## src/rtl/class_arbiter_pkg.sv

```systemverilog
// rtl/class_arbiter_pkg.sv - shared state encodings and default sizes for the class arbiter
package class_arbiter_pkg;

    localparam int DEFAULT_DATA_SIZE = 10;
    localparam int DEFAULT_WEIGHT    = 3;
    localparam int DEFAULT_CNT_SIZE  = 8;

    typedef enum logic [1:0] {
        IDLE   = 2'b00,
        GRANT0 = 2'b01,
        GRANT1 = 2'b10
    } arb_state_e;

endpackage

```

## src/rtl/class_arbiter_if.sv

```systemverilog
// rtl/class_arbiter_if.sv - class FIFO read side, downstream output and status bundle
interface class_arbiter_if
    import class_arbiter_pkg::*;
#(
    parameter int DATA_SIZE = DEFAULT_DATA_SIZE,
    parameter int CNT_SIZE  = DEFAULT_CNT_SIZE
) ();

    logic                 fifo0_empty;
    logic                 fifo1_empty;
    logic [DATA_SIZE-1:0] data0;
    logic [DATA_SIZE-1:0] data1;
    logic                 out_pause;
    logic                 pop0;
    logic                 pop1;
    logic [DATA_SIZE-1:0] out;
    logic                 valid;
    logic                 out_class;
    logic [CNT_SIZE-1:0]  cnt0;
    logic [CNT_SIZE-1:0]  cnt1;
    logic                 idle;

    modport master (
        input  fifo0_empty, fifo1_empty, data0, data1, out_pause,
        output pop0, pop1, out, valid, out_class, cnt0, cnt1, idle
    );

    modport slave (
        output fifo0_empty, fifo1_empty, data0, data1, out_pause,
        input  pop0, pop1, out, valid, out_class, cnt0, cnt1, idle
    );

endinterface

```

## src/rtl/class_counter.sv

```systemverilog
// rtl/class_counter.sv - enabled free-running counter wrapping modulo 2^CNT_SIZE
module class_counter
    import class_arbiter_pkg::*;
#(
    parameter int CNT_SIZE = DEFAULT_CNT_SIZE
) (
    input  logic                clk,
    input  logic                reset,
    input  logic                en_i,
    output logic [CNT_SIZE-1:0] cnt_o
);

    logic [CNT_SIZE-1:0] cnt_q;
    logic [CNT_SIZE-1:0] cnt_d;

    always_comb begin
        cnt_d = cnt_q;
        if (en_i) begin
            cnt_d = cnt_q + CNT_SIZE'(1);
        end
    end

    always_ff @(posedge clk) begin
        if (reset) begin
            cnt_q <= '0;
        end else begin
            cnt_q <= cnt_d;
        end
    end

    assign cnt_o = cnt_q;

endmodule

```

## src/rtl/class_arbiter.sv

```systemverilog
// rtl/class_arbiter.sv - weighted two-class arbiter popping class FIFOs into one output stream
module class_arbiter
    import class_arbiter_pkg::*;
#(
    parameter int DATA_SIZE = DEFAULT_DATA_SIZE,
    parameter int WEIGHT    = DEFAULT_WEIGHT,
    parameter int CNT_SIZE  = DEFAULT_CNT_SIZE
) (
    input logic              clk,
    input logic              reset,
    class_arbiter_if.master  bus
);

    localparam int STREAK_W = (WEIGHT < 1) ? 1 : $clog2(WEIGHT + 1);
    localparam logic [STREAK_W-1:0] STREAK_MAX = STREAK_W'(WEIGHT);

    arb_state_e           state_q, state_d;
    logic [STREAK_W-1:0]  streak_q, streak_d;
    logic                 pend_q;
    logic                 pend_cls_q;
    logic [DATA_SIZE-1:0] last_q;
    logic [DATA_SIZE-1:0] out_w;
    logic                 pop0_w, pop1_w;
    logic                 en0_w, en1_w;
    logic [CNT_SIZE-1:0]  cnt0_w, cnt1_w;

    // The empty flags lag this cycle's pop, so the grant is gated again by the live flag.
    assign pop0_w = (state_q == GRANT0) && !bus.fifo0_empty;
    assign pop1_w = (state_q == GRANT1) && !bus.fifo1_empty;

    always_comb begin
        state_d  = IDLE;
        streak_d = streak_q;
        if (bus.out_pause) begin
            state_d = IDLE;
        end else if (!bus.fifo0_empty && !bus.fifo1_empty) begin
            state_d = (streak_q == STREAK_MAX) ? GRANT0 : GRANT1;
        end else if (!bus.fifo0_empty) begin
            state_d = GRANT0;
        end else if (!bus.fifo1_empty) begin
            state_d = GRANT1;
        end

        if (bus.fifo0_empty || state_d == GRANT0) begin
            streak_d = '0;
        end else if (state_d == GRANT1 && streak_q != STREAK_MAX) begin
            streak_d = streak_q + STREAK_W'(1);
        end
    end

    always_ff @(posedge clk) begin
        if (reset) begin
            state_q    <= IDLE;
            streak_q   <= '0;
            pend_q     <= 1'b0;
            pend_cls_q <= 1'b0;
            last_q     <= '0;
        end else begin
            state_q  <= state_d;
            streak_q <= streak_d;
            pend_q   <= pop0_w | pop1_w;
            if (pop0_w | pop1_w) begin
                pend_cls_q <= pop1_w;
            end
            last_q <= out_w;
        end
    end

    // FIFO read data arrives the cycle after the pop and is forwarded untouched.
    assign out_w = pend_q ? (pend_cls_q ? bus.data1 : bus.data0) : last_q;

    assign en0_w = pend_q && !pend_cls_q;
    assign en1_w = pend_q && pend_cls_q;

    class_counter #(.CNT_SIZE(CNT_SIZE)) u_cnt0 (
        .clk   (clk),
        .reset (reset),
        .en_i  (en0_w),
        .cnt_o (cnt0_w)
    );

    class_counter #(.CNT_SIZE(CNT_SIZE)) u_cnt1 (
        .clk   (clk),
        .reset (reset),
        .en_i  (en1_w),
        .cnt_o (cnt1_w)
    );

    assign bus.pop0      = pop0_w;
    assign bus.pop1      = pop1_w;
    assign bus.out       = out_w;
    assign bus.valid     = pend_q;
    assign bus.out_class = pend_cls_q;
    assign bus.cnt0      = cnt0_w;
    assign bus.cnt1      = cnt1_w;
    assign bus.idle      = (state_q == IDLE);

endmodule

```

## src/flat_wrapper.sv

```systemverilog
// flat-port wrapper written by rule: the top's interface ports become plain ports
module class_arbiter_flat import class_arbiter_pkg::*;
#(
    parameter int DATA_SIZE = DEFAULT_DATA_SIZE,
    parameter int WEIGHT    = DEFAULT_WEIGHT,
    parameter int CNT_SIZE  = DEFAULT_CNT_SIZE
)
  (clk, reset, bus_fifo0_empty, bus_fifo1_empty, bus_data0, bus_data1, bus_out_pause, bus_pop0, bus_pop1, bus_out, bus_valid, bus_out_class, bus_cnt0, bus_cnt1, bus_idle);
  class_arbiter_if #(.DATA_SIZE(DATA_SIZE), .CNT_SIZE(CNT_SIZE)) bus_i ();
  input logic clk;
  input logic reset;
  input wire logic [$bits(bus_i.fifo0_empty)-1:0] bus_fifo0_empty;
  input wire logic [$bits(bus_i.fifo1_empty)-1:0] bus_fifo1_empty;
  input wire logic [$bits(bus_i.data0)-1:0] bus_data0;
  input wire logic [$bits(bus_i.data1)-1:0] bus_data1;
  input wire logic [$bits(bus_i.out_pause)-1:0] bus_out_pause;
  output wire logic [$bits(bus_i.pop0)-1:0] bus_pop0;
  output wire logic [$bits(bus_i.pop1)-1:0] bus_pop1;
  output wire logic [$bits(bus_i.out)-1:0] bus_out;
  output wire logic [$bits(bus_i.valid)-1:0] bus_valid;
  output wire logic [$bits(bus_i.out_class)-1:0] bus_out_class;
  output wire logic [$bits(bus_i.cnt0)-1:0] bus_cnt0;
  output wire logic [$bits(bus_i.cnt1)-1:0] bus_cnt1;
  output wire logic [$bits(bus_i.idle)-1:0] bus_idle;
  assign bus_i.fifo0_empty = bus_fifo0_empty;
  assign bus_i.fifo1_empty = bus_fifo1_empty;
  assign bus_i.data0 = bus_data0;
  assign bus_i.data1 = bus_data1;
  assign bus_i.out_pause = bus_out_pause;
  assign bus_pop0 = bus_i.pop0;
  assign bus_pop1 = bus_i.pop1;
  assign bus_out = bus_i.out;
  assign bus_valid = bus_i.valid;
  assign bus_out_class = bus_i.out_class;
  assign bus_cnt0 = bus_i.cnt0;
  assign bus_cnt1 = bus_i.cnt1;
  assign bus_idle = bus_i.idle;
  class_arbiter #(.DATA_SIZE(DATA_SIZE), .WEIGHT(WEIGHT), .CNT_SIZE(CNT_SIZE)) u_core (.clk(clk), .reset(reset), .bus(bus_i));
endmodule
```

## config.mk

```make
export PLATFORM = asap7
export DESIGN_NAME = class_arbiter_flat
export DESIGN_NICKNAME = d
export VERILOG_FILES = /design/src/rtl/class_arbiter_pkg.sv /design/src/rtl/class_arbiter_if.sv /design/src/rtl/class_counter.sv /design/src/rtl/class_arbiter.sv /design/src/flat_wrapper.sv
export SDC_FILE = /design/constraint.sdc
export NUM_CORES = 1
export LEC_CHECK = 0
export ABC_AREA = 1
export BUFFER_PORTS_ARGS = -buffer_cell BUFx2_ASAP7_75t_R
export CAP_MARGIN = 20
export CORE_ASPECT_RATIO = 1.1
export CORE_MARGIN = 0.75
export CORE_UTILIZATION = 48
export CORNER = TC
export DETAILED_ROUTE_END_ITERATION = 8
export GPL_ROUTABILITY_DRIVEN = 1
export PLACE_DENSITY = 0.72
export SLEW_MARGIN = 20
export SYNTH_ARGS = -nofsm -noshare
export SYNTH_HDL_FRONTEND = slang
export SYNTH_SLANG_ARGS = --single-unit
```

## constraint.sdc

```tcl
# times in ps, capacitances in fF
create_clock -name clk -period 780 [get_ports clk]
set_clock_uncertainty 10 [all_clocks]
set_input_delay 234 -clock clk [delete_from_list [all_inputs] [get_ports clk]]
set_output_delay 234 -clock clk [all_outputs]
set_load 3 [all_outputs]
```

==> qor.txt, run 1 <==
CTS root buf -> BUFx2
Placed cells -> 293
Clock buffer depth -> 2
CP Data Required Time -> 536 ps
Power per cell area -> 2930 nW/um2
Placed Instance Area -> 29.09 um2
Commonest non-fill, non-tap cell in the layout -> BUFx2
Die W -> 8.272 um
Remaining Overflow, GRT -> 0
FILL cells -> 282
Largest net degree at the start of global routing -> 23
Total number of vias -> 1761
Final Wtd Congestion -> 0.5512
Starting density of the core -> 0.4921
Post-CTS setup buffers -> 0
Setup TNS -> 0 ps
Num rows -> 27
DRT iter0 DRCs -> 10
Post-CTS sizing -> 0
Synth unique cells -> 27
Max Cap Viol -> 0
DIE HEIGHT -> 8.949 um
First-pass GRT wire length -> 673 um
Final ANT Viol Nets -> 0
Layout Cells excl Fill -> 300
Layout Nets -> 271
Status -> finished, final reports clean
Final instance area -> 29.73 um2
Area growth, synth to finish -> 22.76%
Slew of the pin with the lowest slew margin -> 173.3 ps
Reg area -> 9.331 um2
Cells after Synth -> 192
Hpwl dp -> 310.4 um
Flop pwr share -> 0.572
Worst-Skew Late Latency -> 49 ps
# hold bufs at CTS -> 0
Vias in the first global route -> 1641
DRC violations left -> 0
Switching pwr -> 0.02050 mW
Most frequent cells in the layout -> BUFx2, INVx1, DFFHQNx1
Area of the mapped netlist -> 24.22 um2
Avg WL per Cell -> 1.393 um
Total GRT Usage -> 0.07205
M2 Wirelength -> 174 um
TritonCTS clock tree -> built
Switching share of power -> 0.2354
CTS buffer count -> 5
Critical path type -> flop to output port
Multi-input gate area -> 12.47 um2
IR drop worst, VDD -> 0.8329 mV
Sequential area share after synthesis -> 0.3853
Unrepaired setup endpoints after global routing -> false
Hold Path Class -> flop to flop
Io pins -> 56
Fmax -> 1747 MHz
Worst-path clk slew -> 28 ps
Final hold violations -> 0
Int Pwr -> 0.06657 mW
Final setup margin -> 207.6 ps
Avg Vias per Cell -> 5.870
Final worst path period share -> 0.7339
Number of max-slew violations in the final report -> 0
M4 WL -> 47 um
Hold WS -> 49.76 ps
M3 WL -> 176 um
Crit. End Element -> output port
Synth warnings -> 1
Leak -> 27.31 nW
Placeable core area -> 49.21 um2
Max_slew headroom -> 0.4585
Clock share of power -> 0.324
Setup Viol. Count Final -> 0
Mapped Nets -> 217
CP Max Fanout -> 15
Mean Syn Cell Area -> 0.1261 um2
CP arrival -> 328 ps
Synth Register Bits -> 32
Port bufs -> 55
Dpl ws -> 209.9 ps
Diodes inserted -> 0
Clk sinks -> 32
Critical path launch point type -> flop
Layout cell share with drive strength beyond 1 -> 0.4024
Logic pwr share -> 0.104
DRT Pass-1 Iters -> 2
Drt total wl -> 418 um
Die area -> 74.03 um2
Min cycle time layout -> 572.4 ps
CTS H-tree depth -> 2
==> registers in the layout (all words and copies together) (netlist names) <==
register              cells
u_core.last_q            10
u_core.u_cnt0.cnt_o       8
u_core.u_cnt1.cnt_o       8
u_core.state_q            2
u_core.streak_q           2
u_core.bus.out_class      1
u_core.bus.valid          1
==> path summary, 6_finish.rpt <==
kind / endpoint / depth (start not counted) / slack [ps] / start
max reg2reg: u_core.u_cnt0.cnt_o[7] / 5 / 485 / u_core.bus.valid
max: bus_out[6] / 4 / 208 / u_core.bus.out_class
min reg2reg: u_core.streak_q[1] / 1 / 50 / u_core.streak_q[1]
min: u_core.streak_q[1] / 1 / 50 / u_core.streak_q[1]
==> cell type report <==
type,instances,share of cell area
multi-input cells,115,0.4193
flip-flops and latches,32,0.3139
inverters,37,0.05738
repair buffers,55,0.1349
well taps,54,0.05297
clock buffers,7,0.02158
==> Yosys cell counts <==
cell      instances  share of area
NAND3x2           1          0.012
OAI21x1           5          0.024
AOI221x1          2          0.017
AND2x2            4          0.014
AND3x1           16          0.058
NOR3x1            4          0.026
NOR2x2            5          0.030
NAND3x1           2          0.013
BUFx3             4          0.014
INVx4             1         0.0036
NAND2x1           7          0.025
AO22x1            5          0.027
AOI21x1           4          0.019
AO22x2            5          0.030
DFFHQNx1         32           0.39
AO21x1           17          0.061
NOR2x1           14          0.051
OR3x1             4          0.014
INVx2             3         0.0072
OR2x2             1         0.0036
AO21x2            1         0.0042
OA21x2           15          0.063
NAND2x2           1         0.0060
INVx1            33          0.060
BUFx2             3         0.0090
BUFx6f            1         0.0060
AOI211x1          2          0.014
==> critical path: stages, from the launching register on <==
cell and delay (ps):
DFFHQNx1 114, NOR2x2 64, AO22x1 47, AO21x2 26, BUFx2 24
==> power groups by stage <==
stage / Sequential (mW) / Combinational [mW] / Clock, mW
after detailed placement: 0.0519 / 0.00910 / 0
after global routing: 0.0498 / 0.00953 / 0.0304
after floorplan: 0.0517 / 0.00596 / 0
after CTS: 0.0498 / 0.00913 / 0.0288
final: 0.0498 / 0.00906 / 0.0282
after global placement: 0.0519 / 0.00907 / 0
==> layer usage <==
layer / part of all wire / track usage
M2: 0.42 / 0.1626
M3: 0.42 / 0.1291
M4: 0.11 / 0.03175
M5: 0.048 / 0.03008
M6: 0 / 0
M7: 0 / 0
==> cell families after synthesis <==
family	after synthesis	share of synthesized area
and+or+nand+nor	59	0.2541
AOI/OAI and AO/OA	56	0.2607
buffers and inverters	45	0.09994
DFF	32	0.3853
==> through the flow <==
step | utilization | power, mW
after global placement | 0.5911 | 0.06101
after detailed placement | 0.5911 | 0.06102
after CTS | 0.6041 | 0.08775
after floorplan | - | 0.05762
final | 0.6041 | 0.08710
after global routing | 0.6041 | 0.08978
No activity file was read; power rests on OpenSTA's default activity.
==> run 2: changes to the inputs <==
- clock period: 780 -> 570 ps (I/O delays scaled with it)
==> run 2 against run 1 <==
Utilization hardly changed. Critical path type unchanged. First-iteration DRC count grew 90%. Hold slack improved by 0.64 ps. Count of clock-buffer cells in the layout increased by 1. Combinational power grew 37%. Setup slack lost 140 ps. Highest routed layer unchanged. Final cell count up 0.33%.
==> qor.txt, run 2 (synthesis gave the netlist of run 1 again) <==
Status -> finished, final reports clean
Total GRT Usage -> 0.07546
CTS root buf -> BUFx2
Total number of vias -> 1713
Clock buffer depth -> 2
DRT iter0 DRCs -> 19
CP Data Required Time -> 389 ps
Leak -> 27.21 nW
First-pass GRT wire length -> 713 um
CTS H-tree depth -> 2
IR drop worst, VDD -> 0.8894 mV
Worst R2R Path Depth -> 5
Placed Instance Area -> 29.09 um2
Min-Delay Path Depth -> 1
Layout Nets -> 271
Final ANT Viol Nets -> 0
Power per cell area -> 3948 nW/um2
Fmax -> 1991 MHz
CP peak stage delay -> 111 ps
Unrepaired setup endpoints after global routing -> false
Max FFs per register -> 10
Vias in the first global route -> 1688
Worst-Skew Late Latency -> 50 ps
Starting density of the core -> 0.4921
Critical path type -> flop to output port
Final instance area -> 29.71 um2
Drt total wl -> 407 um
M3 WL -> 169 um
Port bufs -> 55
Max stage delay cell, worst path -> DFFHQNx1
M2 Usage GRT -> 0.1753
Reg area -> 9.331 um2
Top delay family on crit path -> flip-flops
Crit. End Element -> output port
Remaining Overflow, GRT -> 0
Commonest non-fill, non-tap cell in the layout -> BUFx2
Multi-input gate area -> 12.47 um2
Critical path launch point type -> flop
Post-CTS sizing -> 0
Io pins -> 56
Setup Viol. Count Final -> 0
Num rows -> 27
Max Cap Viol -> 0
Number of max-slew violations in the final report -> 0
FILL cells -> 278
Die area -> 74.03 um2
CTS buffer count -> 5
DRT Pass-1 Iters -> 2
Clk sinks -> 32
Max_slew headroom -> 0.4496
Final worst path period share -> 0.8813
CP arrival -> 321 ps
Flop2flop setup slack -> 278 ps
GRT M3 Usage -> 0.1299
Layout cell share with drive strength beyond 1 -> 0.4049
DRC violations left -> 0
DIE HEIGHT -> 8.949 um
Area growth, synth to finish -> 22.70%
Placeable core area -> 49.21 um2
Critical path buffers and inverters -> 1
Die W -> 8.272 um
Largest net degree at the start of global routing -> 23
CP Max Fanout -> 15
Avg WL per Cell -> 1.352 um
Avg Vias per Cell -> 5.691
Most Crowded Layer GR -> M2
Final hold violations -> 0
Setup TNS -> 0 ps
# hold bufs at CTS -> 0
Worst-path clk slew -> 28 ps
Stages on the worst setup path -> 4
Hpwl dp -> 310.3 um
Most frequent cells in the layout -> BUFx2, INVx1, DFFHQNx1
Post-CTS setup buffers -> 0
M4 GRT Util -> 0.03855
M2 Wirelength -> 177 um
Slew of the pin with the lowest slew margin -> 176.1 ps
Critical path cell sequence -> NOR2x2, AO22x1, AO21x2, BUFx2
TritonCTS clock tree -> built
M4 WL -> 43 um
Hold Path Class -> flop to flop
Min cycle time layout -> 502.3 ps
Largest Register -> u_core.last_q
Diodes inserted -> 0
Final Wtd Congestion -> 0.5381
==> run 2: cell types whose count changed in the layout (fill, tap and decap cells not counted), sizes merged <==
cell / previous run / this run
BUF: 62 / 63
==> run 2: worst paths after layout <==
path / start / end
setup / recovery: u_core.bus.out_class / bus_out[6]
hold / removal: u_core.streak_q[1] / u_core.streak_q[1]
setup reg to reg: u_core.bus.valid / u_core.u_cnt0.cnt_o[7]
hold reg to reg: u_core.streak_q[1] / u_core.streak_q[1]
==> run 2: stage by stage <==
step	hold slack, ps	utilization	setup slack (ps)	cells	power, mW
CTS	50.42	0.6039	65.63	301	0.1183
global placement	50.88	0.5911	124.7	293	0.08343
floorplan	46.93	-	161.5	192	0.07884
finish	50.40	0.6039	67.68	301	0.1173
global route	55.79	0.6039	47.29	301	0.1210
detailed placement	50.56	0.5911	125.0	293	0.08344
==> run 2: cell type report <==
type | count | area share
multi-input combinational | 115 | 0.4195
sequential | 32 | 0.3140
timing repair buffer | 55 | 0.1349
inverter | 37 | 0.05741
tap | 54 | 0.05299
clock buffer | 8 | 0.02110
==> run 2: worst reg2reg max path, stage delays in order (launching register included) <==
cell and delay [ps]:
DFFHQNx1 103, INVx2 52, NAND3x1 44, NOR3x1 33, AND2x2 31, NOR2x2 10
==> run 2: metal layers <==
layer,vias to the layer above,part of all wire
M1,736,-
M2,857,0.43
M3,89,0.42
M4,31,0.11
M5,0,0.039
M6,0,0
M7,-,0
==> run 2: report_power, final <==
part | switching (mW) | internal, mW
combinational | 0.00637 | 0.00599
sequential | 0.000961 | 0.0671
clock | 0.0213 | 0.0155
==> run 3: changes to the inputs <==
- PLACE_DENSITY: 0.72 -> 0.8
==> run 3 against run 2 <==
Non-clock buffer count stayed put. Critical path depth did not move. First-iteration DRC count is 21% lower. Global-route usage about the same. Total power grew 0.12%. Critical path type unchanged. Highest routed layer unchanged. Sequential power about the same. Largest cell class unchanged.
==> qor.txt, run 3 (synthesis gave the netlist of run 1 again) <==
Largest net degree at the start of global routing -> 23
Status -> finished, final reports clean
Die area -> 74.03 um2
Placed Instance Area -> 29.09 um2
Reg area -> 9.331 um2
Drt total wl -> 429 um
Num rows -> 27
Max stage delay cell, worst path -> DFFHQNx1
CTS buffer count -> 5
Total number of vias -> 1736
Hold WS -> 49.52 ps
Placed cells -> 293
Hold Path Class -> flop to flop
Largest Register -> u_core.last_q
Final worst path period share -> 0.8942
Top Layer Used -> M5
Max FFs per register -> 10
Area growth, synth to finish -> 22.58%
Remaining Overflow, GRT -> 0
Stages on the worst setup path -> 4
Worst r2r src -> u_core.bus.valid
Multi-input gate area -> 12.47 um2
Critical path launch point type -> flop
CTS H-tree depth -> 2
Most frequent cells in the layout -> BUFx2, INVx1, DFFHQNx1
Avg WL per Cell -> 1.430 um
Flop2flop setup slack -> 274 ps
Number of max-slew violations in the final report -> 0
M3 WL -> 185 um
First-pass GRT wire length -> 704 um
DRT iter0 DRCs -> 15
Port bufs -> 55
Top delay family on crit path -> flip-flops
Max_slew headroom -> 0.4516
Total GRT Usage -> 0.07559
Setup Viol. Count Final -> 0
M4 WL -> 49 um
Critical path cell sequence -> NOR2x2, AO22x1, AO21x2, BUFx2
Design Power -> 0.1174 mW
# hold bufs at CTS -> 0
DRT Pass-1 Iters -> 3
CP peak stage delay -> 112 ps
Layout cell share with drive strength beyond 1 -> 0.4024
Unrepaired setup endpoints after global routing -> false
CP Max Fanout -> 15
Critical path type -> flop to output port
Final ANT Viol Nets -> 0
Final instance area -> 29.68 um2
Final Wtd Congestion -> 0.5337
Post-CTS sizing -> 0
Fmax -> 1962 MHz
Crit. End Element -> output port
Layout Cells excl Fill -> 300
Min cycle time layout -> 509.7 ps
Leak -> 27.21 nW
Hpwl dp -> 320.8 um
Worst-path clk slew -> 28 ps
Worst R2R Path Depth -> 5
IR drop worst, VDD -> 1.160 mV
Dpl ws -> 123.9 ps
CTS root buf -> BUFx2
Die W -> 8.272 um
Layout Nets -> 271
Clk sinks -> 32
Setup TNS -> 0 ps
Max Cap Viol -> 0
Vias in the first global route -> 1702
Clock buffer depth -> 2
TritonCTS clock tree -> built
FILL cells -> 287
Critical path buffers and inverters -> 1
DIE HEIGHT -> 8.949 um
Post-CTS setup buffers -> 0
Commonest non-fill, non-tap cell in the layout -> BUFx2
Worst-Skew Late Latency -> 51 ps
Final hold violations -> 0
Core Util, Final -> 0.6033
CP Data Required Time -> 389 ps
Io pins -> 56
Final setup margin -> 60.29 ps
Avg Vias per Cell -> 5.787
Slew of the pin with the lowest slew margin -> 175.5 ps
DRC violations left -> 0
Placeable core area -> 49.21 um2
Hold_sp -> u_core.streak_q[1]
RR Endpoint -> u_core.u_cnt0.cnt_o[7]
Starting density of the core -> 0.4921
CP arrival -> 329 ps
Min-Delay Path Depth -> 1
Hold Crit Endpoint -> u_core.streak_q[1]
Diodes inserted -> 0
M2 Wirelength -> 175 um
Power per cell area -> 3956 nW/um2
-- run 3: cell types whose count changed in the layout (fill, tap and decap cells not counted), sizes merged --
| cell | before | now |
|---|---|---|
| BUF | 63 | 62 |
-- run 3: where the power goes --
group | internal (mW) | switching (mW)
logic | 0.00599 | 0.00642
clock network | 0.0153 | 0.0216
registers | 0.0671 | 0.000987
-- run 3: worst max path at each step --
stage,startpoint,end
3_3_place_gp,bus_fifo1_empty,bus_pop1
3_5_place_dp,u_core.bus.out_class,bus_out[6]
2_1_floorplan,bus_data1[0],bus_out[0]
6_report,u_core.bus.out_class,bus_out[6]
4_1_cts,u_core.bus.out_class,bus_out[6]
5_1_grt,u_core.bus.out_class,bus_out[6]
-- run 3: metal layers --
metal,vias up,track usage
M1,735,-
M2,864,0.1658
M3,112,0.1378
M4,25,0.03401
M5,0,0.03309
M6,0,0
M7,-,0
-- run 3: layout make-up --
type                            count  area share
Tap cell                           54     0.05305
Timing Repair Buffer               55      0.1351
Inverter                           37     0.05747
Clock buffer                        7     0.02014
Multi-Input combinational cell    115      0.4199
Sequential cell                    32      0.3143
